$ cat src/rtl/term_esc_decoder.sv
// term_esc_decoder
//   Host-side byte decoder for the terminal. Consumes the UART RX byte stream
//   and turns it into text-buffer writes and cursor motion. Printable bytes are
//   written at the cursor, CR/LF/BS move the cursor, and ANSI CSI sequences
//   (ESC [ p1 ; p2 final) provide absolute/relative cursor moves and a full
//   clear-screen that sweeps 0x20 across every cell.
//
// Ports
//   clk        system clock, rising edge
//   rst        asynchronous active-low reset
//   i_byte     received byte
//   i_byte_v   one-cycle strobe qualifying i_byte
//   o_ready    high while bytes are accepted (low only while clearing)
//   o_overrun  one-cycle pulse: a byte arrived while o_ready was low (dropped)
//   o_wen      text buffer write enable, one-cycle pulse per write
//   o_addr     text buffer address (row*COLS+col)
//   o_wdata    text buffer write data
//   o_cursor   current cursor address (row*COLS+col)
module term_esc_decoder #(
    parameter int COLS = 40,
    parameter int ROWS = 24
) (
    input  logic       clk,
    input  logic       rst,
    input  logic [7:0] i_byte,
    input  logic       i_byte_v,
    output logic       o_ready,
    output logic       o_overrun,
    output logic       o_wen,
    output logic [9:0] o_addr,
    output logic [7:0] o_wdata,
    output logic [9:0] o_cursor
);

    localparam int CELLS = COLS * ROWS;
    localparam int RW    = (ROWS > 1) ? $clog2(ROWS) : 1;
    localparam int CW    = (COLS > 1) ? $clog2(COLS) : 1;

    typedef enum logic [1:0] {ST_GROUND, ST_ESC, ST_CSI, ST_CLEAR} state_t;

    state_t         state_q, state_d;
    logic [RW-1:0]  row_q, row_d;
    logic [CW-1:0]  col_q, col_d;
    logic [7:0]     p1_q, p1_d, p2_q, p2_d;
    logic           pidx_q, pidx_d;
    logic [10:0]    clr_q, clr_d;
    logic           wen_q, wen_d;
    logic [9:0]     addr_q, addr_d;
    logic [7:0]     wdata_q, wdata_d;
    logic [9:0]     cursor_q, cursor_d;
    logic           ready_q, ready_d;
    logic           overrun_q, overrun_d;

    // Cursor arithmetic is done on 11-bit operands so that "row - n" and
    // "col + n" can be compared against the screen edges without wrapping.
    logic [10:0] row_w, col_w, n1, n2;
    logic [10:0] home_row, home_col, up_row, dn_row, rt_col, lf_col;
    logic [7:0]  pcur, psat;
    logic [11:0] pacc;
    logic        is_digit, is_print;

    assign row_w = 11'(row_q);
    assign col_w = 11'(col_q);
    // A parameter of 0 (or omitted) means 1.
    assign n1 = (p1_q == 8'd0) ? 11'd1 : {3'd0, p1_q};
    assign n2 = (p2_q == 8'd0) ? 11'd1 : {3'd0, p2_q};

    assign home_row = (n1 > 11'(ROWS)) ? 11'(ROWS - 1) : n1 - 11'd1;
    assign home_col = (n2 > 11'(COLS)) ? 11'(COLS - 1) : n2 - 11'd1;
    assign up_row   = (row_w > n1) ? row_w - n1 : 11'd0;
    assign dn_row   = (row_w + n1 > 11'(ROWS - 1)) ? 11'(ROWS - 1) : row_w + n1;
    assign lf_col   = (col_w > n1) ? col_w - n1 : 11'd0;
    assign rt_col   = (col_w + n1 > 11'(COLS - 1)) ? 11'(COLS - 1) : col_w + n1;

    // Decimal accumulation into the currently selected parameter, saturating at 255.
    assign is_digit = (i_byte >= 8'h30) && (i_byte <= 8'h39);
    assign is_print = (i_byte >= 8'h20) && (i_byte <= 8'h7E);
    assign pcur     = pidx_q ? p2_q : p1_q;
    assign pacc     = 12'(pcur) * 12'd10 + {8'd0, i_byte[3:0]};
    assign psat     = (pacc > 12'd255) ? 8'hFF : pacc[7:0];

    always_comb begin
        state_d   = state_q;
        row_d     = row_q;
        col_d     = col_q;
        p1_d      = p1_q;
        p2_d      = p2_q;
        pidx_d    = pidx_q;
        clr_d     = clr_q;
        wen_d     = 1'b0;
        addr_d    = addr_q;
        wdata_d   = wdata_q;
        ready_d   = ready_q;
        overrun_d = i_byte_v && (state_q == ST_CLEAR);

        case (state_q)
            ST_GROUND: begin
                if (i_byte_v) begin
                    if (is_print) begin
                        wen_d   = 1'b1;
                        addr_d  = cursor_q;
                        wdata_d = i_byte;
                        if (col_q == CW'(COLS - 1)) begin
                            col_d = '0;
                            row_d = (row_q == RW'(ROWS - 1)) ? '0 : row_q + RW'(1);
                        end else begin
                            col_d = col_q + CW'(1);
                        end
                    end else if (i_byte == 8'h0D) begin
                        col_d = '0;
                    end else if (i_byte == 8'h0A) begin
                        row_d = (row_q == RW'(ROWS - 1)) ? '0 : row_q + RW'(1);
                    end else if (i_byte == 8'h08) begin
                        if (col_q != '0) col_d = col_q - CW'(1);
                    end else if (i_byte == 8'h1B) begin
                        state_d = ST_ESC;
                    end
                end
            end

            ST_ESC: begin
                if (i_byte_v) begin
                    if (i_byte == 8'h5B) begin
                        state_d = ST_CSI;
                        p1_d    = '0;
                        p2_d    = '0;
                        pidx_d  = 1'b0;
                    end else begin
                        state_d = ST_GROUND;
                    end
                end
            end

            ST_CSI: begin
                if (i_byte_v) begin
                    if (is_digit) begin
                        if (pidx_q) p2_d = psat;
                        else        p1_d = psat;
                    end else if (i_byte == 8'h3B) begin
                        pidx_d = 1'b1;
                    end else if (i_byte == 8'h1B) begin
                        state_d = ST_ESC;
                    end else if ((i_byte >= 8'h40) && (i_byte <= 8'h7E)) begin
                        state_d = ST_GROUND;
                        case (i_byte)
                            8'h48, 8'h66: begin
                                row_d = RW'(home_row);
                                col_d = CW'(home_col);
                            end
                            8'h41: row_d = RW'(up_row);
                            8'h42: row_d = RW'(dn_row);
                            8'h43: col_d = CW'(rt_col);
                            8'h44: col_d = CW'(lf_col);
                            8'h4A: begin
                                // The first clear write goes out with the 'J' itself so
                                // o_ready is already low when address 0 is written.
                                if (p1_q == 8'd2) begin
                                    state_d = ST_CLEAR;
                                    ready_d = 1'b0;
                                    wen_d   = 1'b1;
                                    addr_d  = '0;
                                    wdata_d = 8'h20;
                                    clr_d   = 11'd1;
                                end
                            end
                            default: ;
                        endcase
                    end
                end
            end

            ST_CLEAR: begin
                if (clr_q < 11'(CELLS)) begin
                    wen_d   = 1'b1;
                    addr_d  = clr_q[9:0];
                    wdata_d = 8'h20;
                    clr_d   = clr_q + 11'd1;
                end else begin
                    state_d = ST_GROUND;
                    row_d   = '0;
                    col_d   = '0;
                    ready_d = 1'b1;
                end
            end

            default: state_d = ST_GROUND;
        endcase

        cursor_d = 10'(int'(row_d) * COLS + int'(col_d));
    end

    always_ff @(posedge clk or negedge rst) begin
        if (!rst) begin
            state_q   <= ST_GROUND;
            row_q     <= '0;
            col_q     <= '0;
            p1_q      <= '0;
            p2_q      <= '0;
            pidx_q    <= 1'b0;
            clr_q     <= '0;
            wen_q     <= 1'b0;
            addr_q    <= '0;
            wdata_q   <= '0;
            cursor_q  <= '0;
            ready_q   <= 1'b1;
            overrun_q <= 1'b0;
        end else begin
            state_q   <= state_d;
            row_q     <= row_d;
            col_q     <= col_d;
            p1_q      <= p1_d;
            p2_q      <= p2_d;
            pidx_q    <= pidx_d;
            clr_q     <= clr_d;
            wen_q     <= wen_d;
            addr_q    <= addr_d;
            wdata_q   <= wdata_d;
            cursor_q  <= cursor_d;
            ready_q   <= ready_d;
            overrun_q <= overrun_d;
        end
    end

    assign o_ready   = ready_q;
    assign o_overrun = overrun_q;
    assign o_wen     = wen_q;
    assign o_addr    = addr_q;
    assign o_wdata   = wdata_q;
    assign o_cursor  = cursor_q;

endmodule
$ cat config.mk
export PLATFORM = ihp-sg13g2
export DESIGN_NAME = term_esc_decoder
export DESIGN_NICKNAME = d
export VERILOG_FILES = /design/src/rtl/term_esc_decoder.sv
export SDC_FILE = /design/constraint.sdc
export NUM_CORES = 1
export LEC_CHECK = 0
export BUFFER_PORTS_ARGS = -buffer_cell sg13g2_buf_2
export CORE_MARGIN = 25
export CORE_UTILIZATION = 51
export DETAILED_ROUTE_END_ITERATION = 8
export GPL_ROUTABILITY_DRIVEN = 0
export PLACE_DENSITY = 0.76
export RECOVER_POWER = 25
export SKIP_LAST_GASP = 1
export SLEW_MARGIN = 20
export SYNTH_ARGS = -nofsm -noshare
export SYNTH_HDL_FRONTEND = slang
export SYNTH_SLANG_ARGS = --single-unit
$ cat constraint.sdc
create_clock -name clk -period 2.3 [get_ports clk]
set_input_delay 0.115 -clock clk [delete_from_list [all_inputs] [get_ports clk]]
set_output_delay 0.115 -clock clk [all_outputs]
set_load 0.05 [all_outputs]
Yosys cells after proc, flatten, opt, wreduce, memory -nomap -nowiden

Index checks and enable logic that the tools add are counted.

Word-level logic and storage cells: 224
Register bits: 72

$lt $le $gt $ge: 13
$mul: 2
Equality and inequality tests: 42
Add/sub/neg operators: 12
Multiplexer cells: 123
Reductions and logical operators: 19

Operators by type and width:

| cell                                                              | number |
|---|---|
| two-way mux 8 bit                                                 | 22 |
| two-way mux 10 bit                                                | 10 |
| two-way mux 6 bit                                                 | 16 |
| two-way mux 11 bit                                                | 8 |
| two-way mux 5 bit                                                 | 15 |
| == test 8 x 7 -> 1 bit, second input constant                     | 8 |
| inequality test 2 bit, second input constant                      | 21 |
| case mux 6 bit (3 select lines)                                   | 2 |
| two-way mux 2 bit                                                 | 16 |
| case mux 8 bit (2 select lines)                                   | 2 |
| case mux 10 bit (3 select lines)                                  | 1 |
| case mux 5 bit (3 select lines)                                   | 2 |
| == test 8 x 4 -> 1 bit, second input constant                     | 3 |
| case mux 8 bit (3 select lines)                                   | 1 |
| two-way mux 1 bit                                                 | 23 |
| case mux 11 bit (2 select lines)                                  | 1 |
| AND reduction 6 bit                                               | 3 |
| AND reduction 9 bit                                               | 2 |
| greater-or-equal comparator 8 x 6 -> 1 bit, second input constant | 2 |
| logical NOT 8 bit                                                 | 2 |
| adder 12 x 4 -> 12 bit                                            | 1 |
| greater-than comparator 12 x 8 -> 1 bit, second input constant    | 1 |
| AND reduction 12 bit                                              | 1 |
| subtractor 6 x 1 -> 6 bit, second input constant                  | 2 |
| other kinds (40)                                                  | 46 |

Logic depth before layout (Yosys ltp)

Gate-level depths: netlist of the first run.

Depth in word-level cells: 14
Mapped depth: 18

Least setup slack after synthesis of the first run

Ideal clock, no wire load.

Kind: register -> register
Start point: reg p1_q[4]
End point: reg cursor_q[7] (netlist: o_cursor[7])
Slack: 0.135 ns
Data arrival time: 2.042 ns
Path buffers: 3
Stages on the path, launching flop included: 17
Library setup time: 0.123 ns
Clock period less this slack: 2.165 ns
Cells stage by stage: dfrbpq_1 buf_8 or4_1 nor2_2 a221oi_1 nor4_1 nor3_2 a221oi_1 and2_1 buf_8 inv_8 buf_8 a221oi_1 a21oi_2 nand3_1 nand4_1 xnor2_1

Longest elaborated chain between the ends: 14
Elaborated cells between the ends (all ways): 33

Ends and longest elaborated chain:

| what                                   | RTL line | RTL |
|---|---|---|
| from (decl)                            | 44       | `logic [7:0] p1_q, p1_d, p2_q, p2_d;` |
| from (signal assigned)                 | 211      | `p1_q <= p1_d;` |
| logical NOT 8 bit                      | 65       | `assign n1 = (p1_q == 8'd0) ? 11'd1 : {3'd0, p1_q};` |
| two-way mux 8 bit (*)                  | 65       |  |
| adder 5 x 8 -> 9 bit                   | 71       | `assign dn_row = (row_w + n1 > 11'(ROWS - 1)) ? 11'(ROWS - 1) : row_w + n1;` |
| greater-than comparator 9 x 5 -> 1 bit | 71       |  |
| two-way mux 5 bit                      | 71       |  |
| case mux 5 bit (3 select lines) (*)    | 145      | `case (i_byte)` |
| two-way mux 5 bit (*)                  | 143      | `end else if ((i_byte >= 8'h40) && (i_byte <= 8'h7E)) begin` |
| two-way mux 5 bit (*)                  | 141      | `end else if (i_byte == 8'h1B) begin` |
| two-way mux 5 bit (*)                  | 139      | `end else if (i_byte == 8'h3B) begin` |
| two-way mux 5 bit (*)                  | 136      | `if (is_digit) begin` |
| two-way mux 5 bit (*)                  | 135      | `if (i_byte_v) begin` |
| case mux 5 bit (3 select lines) (*)    | 96       | `case (state_q)` |
| named net row_d[2]                     | 42       | `logic [RW-1:0] row_q, row_d;` |
| multiplier 5 x 3 -> 7 bit (*)          | 189      | `cursor_d = 10'(int'(row_d) * COLS + int'(col_d));` |
| adder 10 x 6 -> 10 bit (*)             | 189      |  |
| named net cursor_d[7]                  | 50       | `logic [9:0] cursor_q, cursor_d;` |
| to (signal assigned)                   | 218      | `cursor_q <= cursor_d;` |
| to (decl)                              | 50       |  |

The timed path passes the listed nets; every way through them passes the cells marked *.
A chain may end at the register's enable or synchronous reset.

Worst setup path in the final report of the first run

Start point: reg p1_q[5]
End point: reg cursor_q[8] (netlist: o_cursor[8])

Longest elaborated chain between the ends: 14
Elaborated cells between the ends (all ways): 33

Ends and longest elaborated chain:

| what                                   | RTL line |
|---|---|
| logical NOT 8 bit                      | 65 |
| two-way mux 8 bit (*)                  | 65 |
| adder 5 x 8 -> 9 bit                   | 71 |
| greater-than comparator 9 x 5 -> 1 bit | 71 |
| two-way mux 5 bit                      | 71 |
| case mux 5 bit (3 select lines)        | 145 |
| two-way mux 5 bit                      | 143 |
| two-way mux 5 bit                      | 141 |
| two-way mux 5 bit                      | 139 |
| two-way mux 5 bit                      | 136 |
| two-way mux 5 bit                      | 135 |
| case mux 5 bit (3 select lines)        | 96 |
| multiplier 5 x 3 -> 7 bit              | 189 |
| adder 10 x 6 -> 10 bit (*)             | 189 |
| named net cursor_d[8]                  | 50 |

Marks and branches as above.

==> summary.md, run 1 <==
| Metric | Value |
|---|---|
| Status | complete, but fails checks |
| Failing checks | max-fanout violations, negative setup slack |
| Max-fanout violation count | 1 |
| Power Dens Cells | 401 nW/µm² |
| Mapped Cells | 934 |
| Worst Setup Path Type | flop to flop |
| GRT Total Usage | 9.27% |
| Non-Filler Cell Area, Final | 14000 µm² |
| P_leak | 0.661 µW |
| RSZ-0062 raised after global routing | yes |
| Worst Path Buf+Inv | 3 |
| Final-report hold violation count | 0 |
| Synth top area cells | dfrbpq_1 (28%), o21ai_1 (9.4%), nand2_1 (5.9%), a21oi_1 (4.6%), xnor2_1 (4.1%) |
| Crit-path most repeated cell | buf_2 |
| Placeable Area | 23200 µm² |
| Worst Tran Pin Value | 0.361 ns |
| Pins Over Slew Limit | 0 |
| Critical Path RT | 2.47 ns |
| Fmax | 0.422 GHz |
| Metal3 GRT Util | 15.1% |
| Top-area cell type share of the netlist area | 27.8% |
| Highest-delay cell along the critical path | a221oi_1 |
| Syn_area_per_cell | 13.0 µm² |
| Layout cell share with drive strength beyond 1 | 12.7% |
| Nets | 1108 |
| Grt ovf | 0 |
| H-tree depth | 4 |
| Antenna cells | 0 |
| Area Growth Syn to Fin | 15.3% |
| Peak per-stage delay on the critical path | 0.24 ns |
| Row count | 40 |
| Post-Layout Cell Count | 1106 |
| Post-route ant nets | 0 |
| Die area | 41800 µm² |
| WP data arrival | 2.53 ns |
| Number of clock sinks | 69 |
| Worst skew pair latency | 0.30 ns |
| Post-synthesis sequential area ratio | 27.8% |
| Post-Place Cell Area | 12900 µm² |
| CP top delay family | compound AO/OA/AOI/OAI gates |
| Fin worst setup slack | -0.0687 ns |
| CP Cell Sequence | nor4_2 > buf_2 > and3_1 > nor3_2 > or3_1 > a221oi_1 > buf_2 > nor2_2 > or4_1 > a221oi_1 > a21oi_2 > buf_2 > a22oi_1 > o21ai_1 > o21ai_1 |
| Fin crit share | 103% |
| Final HPWL from detailed placement | 22.4 mm |
| Setup TNS Final | -0.179 ns |
| Reg clk slew, reported paths | 0.03 ns |
| #FFs+latches synth | 69 |
| Endpoints failing setup | 3 |
| Die Y | 204 µm |
| DRT Wirelength | 29.2 mm |
| Die width | 204 µm |
| Worst Hold Class | input port to flop |
| Crit start category | flop |
| First-pass GRT wire length | 46.0 mm |
| Largest area contributor in the netlist | dfrbpq_1 |
| Worst IR Drop VDD | 9.96 mV |
| MaxCap Viol Count | 0 |
| Final Skew | 0.0103 ns |
| CP Max Fanout | 5 |
| Wire length on Metal3 | 13.6 mm |
| Syn_nets | 945 |
| 1st-pass router iterations | 5 |
| Iteration-0 DRC Markers | 715 |
| Metal2 GRT Util | 22.6% |
| Vias in the first global route | 7148 |
| Largest net degree at the start of global routing | 17 |
| Metal4 Usage GRT | 0.284% |
| Initial Util | 52.4% |
| Num CTS Buffers | 17 |
| Metal2 wire length | 13.3 mm |
| Max clock buf depth | 2 |
| CTS Root Cell | buf_8 |
| Hold_ws | 0.0452 ns |
| Initial antenna violation count | 0 |
| Inst Count DP | 1065 |
| Count of cell types in the netlist | 39 |
| DRC violations left | 0 |
| Syn. warnings | 1 |
| Layout filler cell count | 1268 |
| Tapcells | 0 |
| Min Tclk post-route | 2.37 ns |
| WL Metal4 | 2.33 mm |
| Routed vias | 7550 |
| Overall power | 5620 µW |
| PortBufs | 41 |
| Mapped Area | 12200 µm² |
| CTS tree | built |
| I/O Pins | 42 |
| Vias per cell | 6.83 |
| DR WL/cell | 26.4 µm |
| Grt peak-use layer | Metal2 |
| Crit. End Element | flop |
| Slew HR | 85.6% |
cells in the mapped netlist:
library cell  instances
o21ai_1             126
nand2_1              98
dfrbpq_1             69
a21oi_1              61
buf_1                57
nor2_1               56
a22oi_1              34
xnor2_1              34
inv_1                33
nor3_1               32
a21o_1               30
nand3_1              29
a221oi_1             28
mux2_1               26
and2_1               25
nand2b_1             24
nor2b_1              19
or2_1                19
buf_8                16
buf_2                15
buf_4                14
nand4_1              14
nor4_1               14
and4_1                9
and3_1                8
xor2_1                8
nand3b_1              6
or3_1                 6
a21oi_2               5
or4_1                 5
nor3_2                4
a21o_2                2
nor4_2                2
inv_16                1
inv_4                 1
inv_8                 1
nor2_2                1
or2_2                 1
or3_2                 1
repair_timing:
| item | 4_1_cts | 5_1_grt |
|---|---|---|
| resized for setup | 3 | 35 |
| hold endpoints to repair | 0 | 0 |
| hold buffers | 0 | 0 |
| setup endpoints to repair | 3 | 20 |
| setup buffers | 1 | 12 |
| pin swaps | 1 | 25 |
cells in the final DEF, fill, tap and decap left out, types with 8 or more instances in the layout:
cell        n
and2_1     24
nor2b_1    19
xnor2_1    34
nor4_1      9
xor2_1      8
a21o_1     30
and3_1      8
buf_1     169
o21ai_1   126
mux2_1     26
nand3_1    29
a221oi_1   28
nand4_1    14
buf_2      66
buf_16     16
nand2b_1   24
a21oi_1    54
or2_1      19
a21oi_2    12
a22oi_1    34
and4_1      8
nand2_1    98
nor2_1     54
inv_1      42
nor3_1     29
dfrbpq_1   63
worst min-delay path, stage by stage:
cell     delay, ns
buf_2         0.10
nand2_1       0.05
o21ai_1       0.05
kinds of logic after synthesis:
group / share of synthesized area, %
and+or+nand+nor: 27.7
muxes: 3.88
DFF: 27.8
AOI/OAI and AO/OA: 24.3
xor gates and xnor gates: 5.01
buffers and inverters: 11.3
through the flow:
stage               worst slack (ns)  utilization (%)
CTS                           0.0105             59.2
global route                  -0.160             60.4
global placement              0.0296             55.6
floorplan                      0.135                -
detailed placement           -0.0206             55.6
finish                       -0.0687             60.4
power breakdown:
part,switching (µW),total (µW),internal [µW]
registers,141,2080,1940
clock network,462,1520,1050
logic,1280,2030,748
total,1890,5620,3740
final timing paths:
path,startpoint,to,slack [ns],cells after the start
min in group asynchronous,rst,p1_q[3],0.16,1
min,i_byte[3],o_wdata[3],0.05,3
max reg2reg,p1_q[5],o_cursor[8],-0.07,15
min reg2reg,o_wdata[3],o_wdata[3],0.28,2
max in group asynchronous,rst,o_wdata[1],1.55,4
max,p1_q[5],o_cursor[8],-0.07,15
final cells by class:
| type | instances | area, µm² | share of cell area [%] |
|---|---|---|---|
| timing repair buffer | 246 | 2040 | 14.6 |
| clock buffer | 17 | 749 | 5.35 |
| multi-input combinational | 727 | 7530 | 53.7 |
| clock inverter | 11 | 59.9 | 0.427 |
| sequential | 69 | 3390 | 24.2 |
| inverter | 36 | 247 | 1.76 |
state kept, by name, indices dropped and copies added (netlist names):
| register | count |
|---|---|
| clr_q | 11 |
| o_addr | 10 |
| o_cursor | 10 |
| o_wdata | 8 |
| p1_q | 8 |
| p2_q | 8 |
| row_q | 5 |
| col_q | 3 |
| state_q | 2 |
| o_overrun | 1 |
| o_ready | 1 |
| o_wen | 1 |
| pidx_q | 1 |
routing by layer:
layer | vias to the layer above | part of all wire (%)
Metal3 | 440 | 46
Metal2 | 3426 | 46
Metal5 | - | 0.072
Metal1 | 3676 | -
Metal4 | 8 | 8.0
Note: power is estimated with default switching activity, not from simulation.
==> inputs of run 2 (changes only) <==
--- a/config.mk
+++ b/config.mk
@@ -6,11 +6,11 @@
 export NUM_CORES = 1
 export LEC_CHECK = 0
 export BUFFER_PORTS_ARGS = -buffer_cell sg13g2_buf_2
-export CORE_MARGIN = 25
+export CORE_MARGIN = 20
 export CORE_UTILIZATION = 51
 export DETAILED_ROUTE_END_ITERATION = 8
 export GPL_ROUTABILITY_DRIVEN = 0
-export PLACE_DENSITY = 0.76
+export PLACE_DENSITY = 0.74
 export RECOVER_POWER = 25
 export SKIP_LAST_GASP = 1
 export SLEW_MARGIN = 20
==> summary.md, run 2 (synthesis gave the netlist of run 1 again) <==
| Metric | Value |
|---|---|
| Reg clk slew, reported paths | 0.03 ns (about the same) |
| Grt ovf | 0 (unchanged) |
| Initial Util | 52.2% (-0.16 points) |
| Status | complete, but fails checks |
| PortBufs | 41 (unchanged) |
| Vias per cell | 6.81 (-0.20%) |
| Worst Path Buf+Inv | 3 (unchanged) |
| Worst Hold Class | input port to flop |
| GRT Total Usage | 9.90% (+0.63 points) |
| Layout cell share with drive strength beyond 1 | 13.0% (+0.36 points) |
| Final-report hold violation count | 0 (unchanged) |
| Crit-path most repeated cell | nand4_1 |
| Max clock buf depth | 2 (unchanged) |
| P_leak | 0.657 µW (-0.52%) |
| Max FFs per register | 11 (unchanged) |
| Post-Place Cell Area | 12800 µm² (-1.0%) |
| Power Dens Cells | 401 nW/µm² (about the same) |
| Die Y | 194 µm (-4.9%) |
| CP Cell Sequence | buf_8 > nand3_1 > a21oi_2 > a21oi_2 > nand4_1 > nand4_1 > nor3_1 > a221oi_1 > buf_2 > buf_1 > a21oi_1 > a21o_2 > a21o_1 > nand4_1 > xnor2_1 |
| H-tree depth | 4 (unchanged) |
| First-pass GRT wire length | 44.7 mm (-3.0%) |
| Area Growth Syn to Fin | 15.3% (about the same) |
| Min Tclk post-route | 2.24 ns (-0.124 ns) |
| MaxCap Viol Count | 0 (unchanged) |
| Worst IR Drop VDD | 10.7 mV (+7.5%) |
| Worst skew pair latency | 0.30 ns (about the same) |
| Num CTS Buffers | 17 (unchanged) |
| I/O Pins | 42 (unchanged) |
| # hold bufs at CTS | 0 (unchanged) |
| Fin crit share | 97.6% (-5.4 points) |
| Pins Over Slew Limit | 0 (unchanged) |
| Antenna cells | 0 (unchanged) |
| Final Skew | 0.00485 ns (-0.00550 ns) |
| Row count | 40 (unchanged) |
| Register name with the most flops | clr_q |
| CP Max Fanout | 8 (+3) |
| Post-route ant nets | 0 (unchanged) |
| Critical Path RT | 2.48 ns (about the same) |
| Worst Setup Path Type | flop to flop |
| Non-Filler Cell Area, Final | 14000 µm² (about the same) |
| Highest-delay cell along the critical path | dfrbpq_1 |
| CP top delay family | compound AO/OA/AOI/OAI gates |
| 1st-pass router iterations | 4 (-1) |
| Slew HR | 84.7% (-0.89 points) |
| Crit. End Element | flop |
| Routed vias | 7535 (-0.20%) |
| DR WL/cell | 26.3 µm (-0.67%) |
| Crit start category | flop |
| Most frequent cells in the layout | buf_1 (175), o21ai_1 (126), nand2_1 (98), buf_2 (63), dfrbpq_1 (58) |
| DRT Wirelength | 29.0 mm (-0.67%) |
| Worst Tran Pin Value | 0.383 ns (+0.0224 ns) |
| CTS Root Cell | buf_8 |
| Tapcells | 0 (unchanged) |
| Placeable Area | 23300 µm² (+0.31%) |
| Final HPWL from detailed placement | 22.3 mm (-0.41%) |
| DRC violations left | 0 (unchanged) |
| Endpoints failing setup | 0 (-3) |
| CTS tree | built |
| Fmax | 0.445 GHz (+5.5%) |
| Iteration-0 DRC Markers | 597 (-17%) |
| Setup TNS Final | 0 ns (+0.179 ns) |
| Peak per-stage delay on the critical path | 0.23 ns (about the same) |
| Nets | 1108 (unchanged) |
| Die width | 194 µm (-4.9%) |
| WP data arrival | 2.42 ns (-0.11 ns) |
| Vias in the first global route | 6905 (-3.4%) |
| Most common cell after layout, fill and taps aside | buf_1 |
| Max-fanout violation count | 1 (unchanged) |
| Die area | 37800 µm² (-9.5%) |
| Number of clock sinks | 69 (unchanged) |
| Failing checks | max-fanout violations |
| Largest net degree at the start of global routing | 17 (unchanged) |
| Initial antenna violation count | 0 (unchanged) |
| RSZ-0062 raised after global routing | yes |
-- run 2: changes by cell type in the layout (fill, tap and decap cells not counted), moves of 2 or more --
| cell | previous run | this run |
|---|---|---|
| dfrbpq_1 | 63 | 58 |
| nor2_1 | 54 | 51 |
| dfrbpq_2 | 6 | 11 |
| buf_4 | 5 | 3 |
| nor3_1 | 29 | 27 |
| nor2_2 | 3 | 6 |
| nor3_2 | 7 | 9 |
| buf_1 | 169 | 175 |
| buf_2 | 66 | 63 |
-- run 2: layout make-up --
| cell class | instances | area (µm²) |
|---|---|---|
| repair buffers | 246 | 2000 |
| inverters | 36 | 245 |
| clock inverters | 11 | 59.9 |
| multi-input cells | 727 | 7570 |
| flip-flops and latches | 69 | 3400 |
| fillers | 1310 | 9270 |
| clock buffers | 17 | 749 |
-- run 2: through the flow --
stage	setup slack, ns	power [µW]	std cells	hold WS (ns)	util (%)
2_1_floorplan	0.135	3450	934	0.212	-
3_3_place_gp	0.00909	3930	1051	0.265	54.9
3_5_place_dp	-0.0253	3970	1051	0.265	54.9
4_1_cts	-0.0176	5510	1079	0.0397	58.5
5_1_grt	-0.0470	5880	1106	0.0632	60.2
6_report	0.0552	5630	1106	0.0588	60.2
-- run 2: per-layer routing --
metal / global-route usage [%] / up-vias / wire, µm
Metal1: - / 3672 / -
Metal4: 0.502 / 4 / 2200
Metal2: 24.0 / 3488 / 13600
Metal3: 16.1 / 371 / 13300
Metal5: 0.0273 / - / 14
-- run 2: where the power goes --
group	internal, µW	total (µW)	switching [µW]
clock network	1050	1520	465
registers	1940	2070	133
logic	750	2040	1290
-- run 2: final timing paths --
path	start	slack (ns)	cells after the start	end
worst max-delay path	p1_q[0]	0.06	15	o_cursor[7]
worst max register to register	p1_q[0]	0.06	15	o_cursor[7]
min in group asynchronous	rst	0.14	1	o_cursor[1]
max in group asynchronous	rst	1.43	4	col_q[3]
worst min-delay path	i_byte[3]	0.06	3	o_wdata[3]
worst min register to register	o_wdata[7]	0.28	1	o_wdata[7]
-- run 2: what timing repair did --
| action | 4_1_cts | 5_1_grt |
|---|---|---|
| gates cloned | 0 | 0 |
| resized for setup | 5 | 43 |
| pin swaps | 0 | 30 |
| setup endpoints to repair | 3 | 21 |
| setup buffers | 0 | 28 |
-- run 2: worst min-delay path: stages --
cell and delay (ns):
buf_2 0.10, nand2_1 0.05, o21ai_1 0.05
